`src/rtl/stopwatch_ctrl.sv`:
```
// stopwatch_ctrl -- front-panel sequencer for the single-digit stopwatch.
// Synchronizes and debounces the St/Stp/Clr push-buttons (all active-low),
// runs the IDLE/RUN/PAUSE state machine, owns the tick prescaler and issues
// one-cycle cnt_en / cnt_clr strobes to the BCD digit counter.
// Optional feature: define STOPWATCH_AUTOSTOP_EN to add the DONE state
// (stop at the terminal count when cnt_val == LIMIT). Without the macro the
// block has no DONE state, done is tied 0 and the counter wraps by itself.
module stopwatch_ctrl #(
    parameter int TICK_DIV = 50_000_000,
    parameter int DBNC_CYC = 500_000,
    parameter int LIMIT    = 9
) (
    input  logic       Clk,
    input  logic       R,
    input  logic       St,
    input  logic       Stp,
    input  logic       Clr,
    input  logic [3:0] cnt_val,
    output logic       cnt_en,
    output logic       cnt_clr,
    output logic       running,
    output logic       done
);

    localparam int PW = (TICK_DIV > 1) ? $clog2(TICK_DIV) : 1;
    localparam int DW = (DBNC_CYC > 0) ? $clog2(DBNC_CYC + 1) : 1;
    localparam logic [PW-1:0] TICK_LAST = PW'(TICK_DIV - 1);
    localparam logic [DW-1:0] DBNC_LAST = DW'(DBNC_CYC - 1);

    // Button lane indices inside the packed vectors below.
    localparam int BTN_ST  = 0;
    localparam int BTN_STP = 1;
    localparam int BTN_CLR = 2;

`ifdef STOPWATCH_AUTOSTOP_EN
    localparam logic [3:0] LIMIT_V = 4'(LIMIT);
`else
    // cnt_val and LIMIT only matter for autostop builds.
    logic unused_cnt_val_s;
    assign unused_cnt_val_s = ^{cnt_val, 4'(LIMIT)};
`endif

    typedef enum logic [1:0] {
        S_IDLE  = 2'd0,
        S_RUN   = 2'd1,
        S_PAUSE = 2'd2
`ifdef STOPWATCH_AUTOSTOP_EN
        ,
        S_DONE  = 2'd3
`endif
    } state_t;

    // ------------------------------------------------------------------
    // Button synchronizers and debouncers (one lane per button)
    // ------------------------------------------------------------------
    logic [2:0]          btn_s;
    logic [2:0]          sync1_q, sync1_d;
    logic [2:0]          sync2_q, sync2_d;
    logic [2:0]          lvl_q, lvl_d;          // debounced level, 1 = released
    logic [2:0]          lvl_dly_q, lvl_dly_d;  // previous debounced level
    logic [2:0]          ev_q, ev_d;            // one-cycle press events
    logic [2:0][DW-1:0]  stab_q, stab_d;

    assign btn_s = {Clr, Stp, St};

    // Debounce: count cycles the synchronized level differs from the accepted
    // level; any return to the accepted level restarts the count.
    always_comb begin
        sync1_d   = btn_s;
        sync2_d   = sync1_q;
        lvl_d     = lvl_q;
        lvl_dly_d = lvl_q;
        stab_d    = stab_q;
        // Press event is the registered 1->0 edge of the debounced level.
        ev_d      = lvl_dly_q & ~lvl_q;
        for (int i = 0; i < 3; i++) begin
            if (sync2_q[i] == lvl_q[i]) begin
                stab_d[i] = '0;
            end else if (stab_q[i] == DBNC_LAST) begin
                stab_d[i] = '0;
                lvl_d[i]  = sync2_q[i];
            end else begin
                stab_d[i] = stab_q[i] + DW'(1);
            end
        end
    end

    // Debouncer registers; reset treats every button as released.
    always_ff @(posedge Clk) begin
        if (!R) begin
            sync1_q   <= 3'b111;
            sync2_q   <= 3'b111;
            lvl_q     <= 3'b111;
            lvl_dly_q <= 3'b111;
            ev_q      <= 3'b000;
            stab_q    <= '0;
        end else begin
            sync1_q   <= sync1_d;
            sync2_q   <= sync2_d;
            lvl_q     <= lvl_d;
            lvl_dly_q <= lvl_dly_d;
            ev_q      <= ev_d;
            stab_q    <= stab_d;
        end
    end

    // ------------------------------------------------------------------
    // Sequencer and prescaler
    // ------------------------------------------------------------------
    state_t         state_q, state_d;
    logic [PW-1:0]  pre_q, pre_d;
    logic           cnt_en_q, cnt_en_d;
    logic           cnt_clr_q, cnt_clr_d;
    logic           running_q, running_d;
    logic           done_q, done_d;
    logic           tc_s;

    // Next state, prescaler and strobes; Clr beats Stp beats St.
    always_comb begin
        state_d   = state_q;
        pre_d     = pre_q;
        cnt_en_d  = 1'b0;
        cnt_clr_d = 1'b0;
        tc_s      = (state_q == S_RUN) && (pre_q == TICK_LAST);

        // Prescaler counts only in RUN, holds in PAUSE so a resume keeps the
        // fraction of the current tick, and is parked at 0 otherwise.
        case (state_q)
            S_RUN: begin
                if (tc_s) begin
                    pre_d = '0;
                end else begin
                    pre_d = pre_q + PW'(1);
                end
            end
            S_PAUSE: pre_d = pre_q;
            default: pre_d = '0;
        endcase

        if (ev_q[BTN_CLR]) begin
            // Clear wins over everything, including a coincident tick.
            state_d   = S_IDLE;
            pre_d     = '0;
            cnt_clr_d = 1'b1;
        end
`ifdef STOPWATCH_AUTOSTOP_EN
        else if (tc_s && (cnt_val == LIMIT_V)) begin
            // Terminal digit reached: withhold the tick and stop.
            state_d = S_DONE;
        end
`endif
        else begin
            cnt_en_d = tc_s;
            case (state_q)
                S_RUN: begin
                    if (ev_q[BTN_STP]) begin
                        state_d = S_PAUSE;
                    end else begin
                        state_d = S_RUN;
                    end
                end
                S_IDLE, S_PAUSE: begin
                    if (ev_q[BTN_ST]) begin
                        state_d = S_RUN;
                    end else begin
                        state_d = state_q;
                    end
                end
                default: state_d = state_q;
            endcase
        end

        running_d = (state_d == S_RUN);
`ifdef STOPWATCH_AUTOSTOP_EN
        done_d = (state_d == S_DONE);
`else
        done_d = 1'b0;
`endif
    end

    // State, prescaler and registered outputs; reset holds the counter clear.
    always_ff @(posedge Clk) begin
        if (!R) begin
            state_q   <= S_IDLE;
            pre_q     <= '0;
            cnt_en_q  <= 1'b0;
            cnt_clr_q <= 1'b1;
            running_q <= 1'b0;
            done_q    <= 1'b0;
        end else begin
            state_q   <= state_d;
            pre_q     <= pre_d;
            cnt_en_q  <= cnt_en_d;
            cnt_clr_q <= cnt_clr_d;
            running_q <= running_d;
            done_q    <= done_d;
        end
    end

    assign cnt_en  = cnt_en_q;
    assign cnt_clr = cnt_clr_q;
    assign running = running_q;
    assign done    = done_q;

endmodule

```
`config.mk`:
```
export PLATFORM = asap7
export DESIGN_NAME = stopwatch_ctrl
export DESIGN_NICKNAME = d
export VERILOG_FILES = /design/src/rtl/stopwatch_ctrl.sv
export SDC_FILE = /design/constraint.sdc
export NUM_CORES = 1
export LEC_CHECK = 0
export BUFFER_PORTS_ARGS = -buffer_cell BUFx2_ASAP7_75t_R
export CORE_ASPECT_RATIO = 1.25
export CORE_MARGIN = 1.2
export CORE_UTILIZATION = 35
export CORNER = TC
export CTS_CLUSTER_SIZE = 25
export DETAILED_ROUTE_END_ITERATION = 6
export PLACE_DENSITY = 0.58
export SETUP_SLACK_MARGIN = 2.0
export SYNTH_ARGS = -nofsm -noshare
export SYNTH_HDL_FRONTEND = slang
export SYNTH_SLANG_ARGS = --single-unit
```
`constraint.sdc`:
```
# times in ps, capacitances in fF
create_clock -name Clk -period 350 [get_ports Clk]
set_input_delay 17.5 -clock Clk [delete_from_list [all_inputs] [get_ports Clk]]
set_output_delay 17.5 -clock Clk [all_outputs]
set_load 2 [all_outputs]
```
==> results of run 1 <==
## worst max path at each step
stage / start / slack [ps] / endpoint
2_1_floorplan: stab_q[0] / -11 / stab_q[16]
3_3_place_gp: pre_q[4] / 27 / pre_q[21]
3_5_place_dp: pre_q[4] / 25 / pre_q[21]
4_1_cts: pre_q[4] / 23 / pre_q[21]
5_1_grt: pre_q[4] / 11 / pre_q[21]
6_report: pre_q[4] / 22 / pre_q[21]
## cell type report
class	count	area, um2
fillers	855	110.6
well taps	112	3.266
clock inverters	6	1.429
multi-input cells	338	33.61
repair buffers	52	4.243
clock buffers	10	1.123
flip-flops and latches	103	30.03
inverters	42	1.837
tie cells	1	0.04374
## worst max-delay path: cells and delay by family (launching register included)
| kind | cells | cell delay, ps |
|---|---|---|
| flops | 1 | 66 |
| simple gates | 6 | 218 |
| buf+inv | 1 | 29 |
## layer usage
metal	GRT usage [%]	wire length (um)	vias up
M5	1.871	23	0
M7	0	0	-
M2	10.68	424	2348
M3	10.91	547	104
M1	-	-	1829
M6	0	0	0
M4	1.156	40	19
## repair_timing
item / CTS / global route
hold endpoints to repair: 12 / 0
setup buffers: 0 / 0
hold buffers: 14 / 0
## synthesized netlist by cell type, drive strengths merged
| cell type | n | area (um2) |
|---|---|---|
| AND2 | 28 | 2.449 |
| AND3 | 54 | 4.724 |
| AND4 | 10 | 1.021 |
| AND5 | 3 | 0.3499 |
| AO21 | 11 | 0.9623 |
| AO22 | 1 | 0.1312 |
| AO221 | 3 | 0.4374 |
| AO32 | 9 | 1.050 |
| AOI21 | 3 | 0.3499 |
| BUF | 18 | 1.327 |
| DFFHQN | 103 | 30.03 |
| INV | 42 | 1.837 |
| NAND2 | 53 | 4.636 |
| NOR2 | 17 | 1.487 |
| NOR3 | 3 | 0.4811 |
| OA21 | 8 | 0.8165 |
| OA211 | 8 | 0.9331 |
| OAI21 | 17 | 1.983 |
| OAI22 | 2 | 0.2916 |
| OR2 | 20 | 1.750 |
| OR3 | 40 | 3.499 |
| OR4 | 15 | 1.531 |
| OR5 | 13 | 1.516 |
| TIELO | 1 | 0.04374 |
| XNOR2 | 5 | 0.8019 |
| XOR2 | 15 | 2.406 |
## sequential cells by signal (all words and copies together) (netlist names)
register   count
pre_q         26
ev_q           3
running        1
sync2_q        3
state_q        2
lvl_dly_d      3
stab_q        57
cnt_en         1
cnt_clr        1
sync1_q        3
lvl_dly_q      3
## logic make-up after synthesis
group,count (synthesis),synth area share (%)
AOI/OAI and AO/OA,62,10.40
buffers and inverters,60,4.733
other,1,0.06543
DFF,103,44.93
and+or+nand+nor,256,35.07
xor gates and xnor gates,20,4.798
## report_power, final
| group | switching (mW) | internal (mW) |
|---|---|---|
| Combinational | 0.00702 | 0.00531 |
| Clock | 0.138 | 0.0746 |
| Sequential | 0.000702 | 0.346 |
| Total | 0.146 | 0.426 |
## metrics by stage
step	utilization, %	hold slack, ps	total power [mW]
floorplan	-	18.84	0.3708
global placement	38.68	36.86	0.3723
detailed placement	38.68	37.26	0.3724
CTS	40.60	0.3985	0.5764
global route	40.60	0.4329	0.5873
finish	40.60	2.101	0.5720
## placed cells by master, fill, tap and decap left out
| cell type | Yosys | routed |
|---|---|---|
| TIELOx1 | 1 | 1 |
| BUFx10 | 0 | 1 |
| OR5x1 | 13 | 13 |
| DFFHQNx1 | 103 | 103 |
| BUFx4 | 0 | 9 |
| NOR3x1 | 3 | 3 |
| BUFx2 | 17 | 21 |
| AO21x1 | 11 | 11 |
| XOR2x2 | 15 | 15 |
| BUFx3 | 1 | 31 |
| AO221x1 | 3 | 3 |
| AND5x1 | 3 | 3 |
| AND4x1 | 10 | 10 |
| INVx6 | 0 | 2 |
| OR4x1 | 15 | 15 |
| CKINVDCx6p67 | 0 | 2 |
| XNOR2x2 | 5 | 5 |
| OAI22x1 | 2 | 2 |
| OR2x2 | 20 | 20 |
| NOR2x1 | 17 | 17 |
| INVx8 | 0 | 1 |
| AOI21x1 | 3 | 3 |
| NAND2x1 | 53 | 53 |
| AND2x2 | 28 | 28 |
| OA21x2 | 8 | 8 |
| OR3x1 | 40 | 40 |
| OAI21x1 | 17 | 17 |
| OA211x2 | 8 | 8 |
| AND3x1 | 54 | 54 |
| INVx1 | 42 | 42 |
| AO32x1 | 9 | 9 |
| AO22x1 | 1 | 1 |
| CKINVDCx10 | 0 | 1 |
==> results.tsv, run 1 <==
stage	metric	value	unit
sta	unrepaired setup endpoints after global routing	false	
routing	DRT antenna net count	0	
synthesis	Cells after Synth	502	
cts	Reg clk slew, reported paths	35	ps
cells_and_area	diode count	0	
setup_path	FF-to-FF Start	pre_q[4]	
power	Power Density	7568	nW/um2
sta	Worst Max-Slew Pin Slew	126.8	ps
routing	first-pass iteration count of the detailed router	3	
global_route	vias in the first global route	4274	
sta	Fin. Hold Viols	0	
synthesis	Syn Nets	511	
flow_run	Max-Cap Viols	0	
cts	Clock Sinks	103	
cells_and_area	design area	75.58	um2
synthesis	syn_area_per_cell	0.1332	um2
setup_path	CP Class	flip-flop to flip-flop	
global_route	first-pass GRT wire length	1802	um
setup_path	worst path arrival time	384	ps
synthesis	Netlist cell types	27	
cells_and_area	final non-filler cell total	664	
synthesis	synthesized flop and latch total	103	
synthesis	Post-Syn Area	66.85	um2
cts	TritonCTS clock tree	done	
floorplanning	# IOs	13	
sta	Max Clock Skew	5.779	ps
global_route	largest net degree at the start of global routing	28	
setup_path	Critical Path End Type	flip-flop	
setup_path	max incr delay on CP	66	ps
routing	routed vias	4300	
routing	drt wl/cell	1.560	um
routing	starting DRC count in detailed routing	51	
sta	fmax	3.045	GHz
floorplanning	Die Height	17.85	um
placed_design	pre-CTS WS	25.18	ps
placed_design	Placed Instance Area	72.01	um2
worst_hold_path	hold_sp	R	
global_route	GRT Total Usage	5.080	%
cts	Max H-tree Level	3	
global_route	GRT overflow	0	
setup_path	FF-to-FF End	pre_q[21]	
worst_hold_path	Worst Hold Class	input pin to flip-flop	
routing	Via density	6.476	
placed_design	DPL Wire Length	742.2	um
cts	Root Buffer	BUFx4	
cells_and_area	share of cells above drive strength 1	27.54	%
worst_hold_path	WHS Path Cells	4	
cells_and_area	synthesis-to-finish area growth	13.06	%
setup_path	R2R cell count	7	
placed_design	Buffers on Ports	7	
setup_path	reg-to-reg setup timing slack	22	ps
cts	cts repair resizes	0	
sta	worst setup margin	21.64	ps
sta	final setup fails	0	
synthesis	register area share after synthesis	44.93	%
sta	period utilization	93.82	%
power	VDD IR max	0.002647	V
placed_design	gpl congestion	0.5304	
sta	fin. max-slew vios	0	
power	Static Leak	69.27	nW
sta	relative slew slack	60.37	%
sta	TNS Setup	0	ps
setup_path	CP max FO	11	
synthesis	synth warn	1	
worst_hold_path	Hold Path End	lvl_dly_d[2]	
cts	total CTS buffers	9	
floorplanning	initial core utilization	35.91	%
setup_path	CP Launch Type	flip-flop	
floorplanning	die area	263.5	um2
floorplanning	Die X	14.76	um
floorplanning	core box area	186.2	um2
setup_path	slowest library cell on the worst path	DFFHQNx1	
setup_path	WP data required	406	ps
floorplanning	Core Rows	56	
routing	DR DRC count	0	
run_status	status	finished clean	
sta	shortest period the worst path allows	328.4	ps
cells_and_area	number of nets in the layout	556	
placed_design	placed cell count	634	
setup_path	cells along the critical path	OR5x1, OR3x1, BUFx3, OR3x1, OR5x1, NAND2x1, AND3x1	
routing	overall routed net length	1036	um
cts	Skew-Pair Late Insertion Delay	71	ps
cts	Max clock buf depth	2	
No activity file was read; power rests on OpenSTA's default activity.
==> run 2: changes to the inputs <==
Settings changed: PLACE_DENSITY 0.58 to 0.56.
Clock period 350 ps to 410 ps, I/O delays scaled along.
==> results.tsv, run 2 (synthesis results as in run 1) <==
stage	metric	value	unit	change
sta	unrepaired setup endpoints after global routing	false		unchanged
cells_and_area	Largest Register	stab_q		unchanged
sta	relative slew slack	59.22	%	was 60.37%
routing	Via density	6.627		was 6.476
placed_design	pre-CTS WS	49.31	ps	was 25.18 ps
setup_path	cells along the critical path	OR5x1, OR3x1, OR4x1, OR5x1, XOR2x2, OA211x2		was OR5x1, OR3x1, BUFx3, OR3x1, OR5x1, NAND2x1, AND3x1
sta	TNS Setup	0	ps	unchanged
setup_path	Critical Path End Type	flip-flop		unchanged
cells_and_area	design area	73.13	um2	was 75.58 um2
floorplanning	Die Height	17.85	um	unchanged
global_route	largest net degree at the start of global routing	28		unchanged
routing	overall routed net length	1025	um	was 1036 um
setup_path	slowest library cell on the worst path	DFFHQNx1		unchanged
cts	Root Buffer	BUFx4		unchanged
cells_and_area	most frequent cells in the layout	DFFHQNx1, AND3x1, NAND2x1		unchanged
placed_design	gpl congestion	0.5029		was 0.5304
sta	Fin. Hold Viols	0		unchanged
sta	Worst Max-Slew Pin Slew	130.5	ps	was 126.8 ps
sta	hold_ws	12.16	ps	was 2.101 ps
cts	Reg clk slew, reported paths	30	ps	was 35 ps
floorplanning	core box area	186.2	um2	unchanged
flow_run	Max-Cap Viols	0		unchanged
floorplanning	Die X	14.76	um	unchanged
cts	Clock Sinks	103		unchanged
floorplanning	initial core utilization	35.91	%	unchanged
routing	DR DRC count	0		unchanged
routing	M2 WL	435	um	was 424 um
cells_and_area	number of nets in the layout	531		was 556
global_route	GRT overflow	0		unchanged
cts	TritonCTS clock tree	done		unchanged
sta	shortest period the worst path allows	357.0	ps	was 328.4 ps
cells_and_area	synthesis-to-finish area growth	9.401	%	was 13.06%
setup_path	CP dominant cell by count	OR5x1		
cts	Skew-Pair Late Insertion Delay	68	ps	was 71 ps
routing	M3 wire length	532	um	was 547 um
floorplanning	# IOs	13		unchanged
sta	final setup fails	0		unchanged
cells_and_area	Fill cells	917		was 855
power	VDD IR max	0.002034	V	was 0.002647 V
setup_path	max incr delay on CP	75	ps	was 66 ps
sta	Max Clock Skew	5.593	ps	was 5.779 ps
routing	routed vias	4228		was 4300
setup_path	WP data required	465	ps	was 406 ps
cells_and_area	Largest regs	stab_q x57, pre_q x26		unchanged
routing	drt wl/cell	1.607	um	was 1.560 um
routing	first-pass iteration count of the detailed router	3		unchanged
cells_and_area	final non-filler cell total	638		was 664
sta	fmax	2.801	GHz	was 3.045 GHz
sta	worst setup margin	52.97	ps	was 21.64 ps
sta	period utilization	87.08	%	was 93.82%
global_route	vias in the first global route	4158		was 4274
global_route	first-pass GRT wire length	1777	um	was 1802 um
placed_design	Placed Instance Area	69.91	um2	was 72.01 um2
routing	Routed M4 length	35	um	was 40 um
placed_design	Buffers on Ports	7		unchanged
power	Static Leak	64.54	nW	was 69.27 nW
setup_path	worst path arrival time	412	ps	was 384 ps
floorplanning	Core Rows	56		unchanged
cts	Max clock buf depth	2		unchanged
setup_path	CP max FO	6		was 11
cells_and_area	diode count	0		unchanged
setup_path	Crit path buffers/inverters	0		was 1
global_route	GRT Total Usage	5.005	%	was 5.080%
cts	number of setup buffers added after CTS	0		unchanged
setup_path	CP Class	flip-flop to flip-flop		unchanged
setup_path	Largest delay share family, worst path	simple AND/OR/NAND/NOR gates		unchanged
placed_design	placed cell count	610		was 634
worst_hold_path	Worst Hold Class	input pin to flip-flop		unchanged
cts	Max H-tree Level	3		unchanged
power	Power Density	6805	nW/um2	was 7568 nW/um2
sta	fin. max-slew vios	0		unchanged
cts	total CTS buffers	9		unchanged
routing	DRT antenna net count	0		unchanged
cells_and_area	share of cells above drive strength 1	23.95	%	was 27.54%
setup_path	CP Launch Type	flip-flop		unchanged
floorplanning	die area	263.5	um2	unchanged
routing	starting DRC count in detailed routing	99		was 51
setup_path	reg-to-reg setup timing slack	53	ps	was 22 ps
run_status	status	finished clean		unchanged
placed_design	DPL Wire Length	712.3	um	was 742.2 um
cells_and_area	max reg flops	57		unchanged
cells_and_area	most common cell after layout, fill and taps aside	DFFHQNx1		unchanged
## run 2: changes by cell type in the layout (fill, tap and decap cells not counted)
cell / previous run / this run
BUFx10: 1 / 2
INVx6: 2 / 0
BUFx2: 21 / 20
BUFx24: 0 / 1
BUFx3: 31 / 7
INVx8: 1 / 0
INVx3: 0 / 1
CKINVDCx5p33: 0 / 1
CKINVDCx6p67: 2 / 0
BUFx4f: 0 / 1
CKINVDCx10: 1 / 0
## run 2: area by class of cell
cell class | count | area (um2) | area share (%)
clock buffers | 13 | 1.881 | 2.572
clock inverters | 2 | 0.3937 | 0.5383
inverters | 42 | 1.837 | 2.512
multi-input cells | 338 | 33.61 | 45.95
flip-flops and latches | 103 | 30.03 | 41.07
well taps | 112 | 3.266 | 4.466
tie cells | 1 | 0.04374 | 0.05981
repair buffers | 27 | 2.070 | 2.831
## run 2: per-layer routing
metal  global-route usage, %  up-vias  share of wire (%)
M6                         0        0                  0
M7                         0        -                  0
M1                         -     1778                  -
M5                     1.947        0                2.2
M4                     1.156       15                3.4
M2                     10.98     2358                 42
M3                     10.29       77                 52
## run 2: through the flow
step	power [mW]	utilization, %
6_report	0.4977	39.29
2_1_floorplan	0.3165	-
5_1_grt	0.5104	39.29
3_5_place_dp	0.3177	37.55
4_1_cts	0.5018	39.29
3_3_place_gp	0.3177	37.55
## run 2: worst reg2reg max path: stages (launching register included)
cell and delay (ps):
DFFHQNx1 75, OR5x1 52, OR3x1 48, OR4x1 56, OR5x1 53, XOR2x2 35
OA211x2 26
## run 2: path summary, 6_finish.rpt
kind              cells past startpoint          from          to
hold reg to reg                       1  lvl_dly_q[1]     ev_q[1]
setup reg to reg                      6      pre_q[0]   pre_q[25]
setup / recovery                      6      pre_q[0]   pre_q[25]
hold / removal                        4             R  sync2_q[2]
## run 2: what timing repair did
action                    in CTS  in global routing
hold endpoints to repair       9                  0
hold buffers                  13                  0
resized for setup              0                  0
## run 2: power breakdown
group	internal [mW]	leakage [nW]	total (mW)	switching (mW)
Combinational	0.00412	39.3	0.00991	0.00576
Clock	0.0916	2.76	0.191	0.0996
Sequential	0.296	22.5	0.297	0.000846
Total	0.391	64.5	0.498	0.106
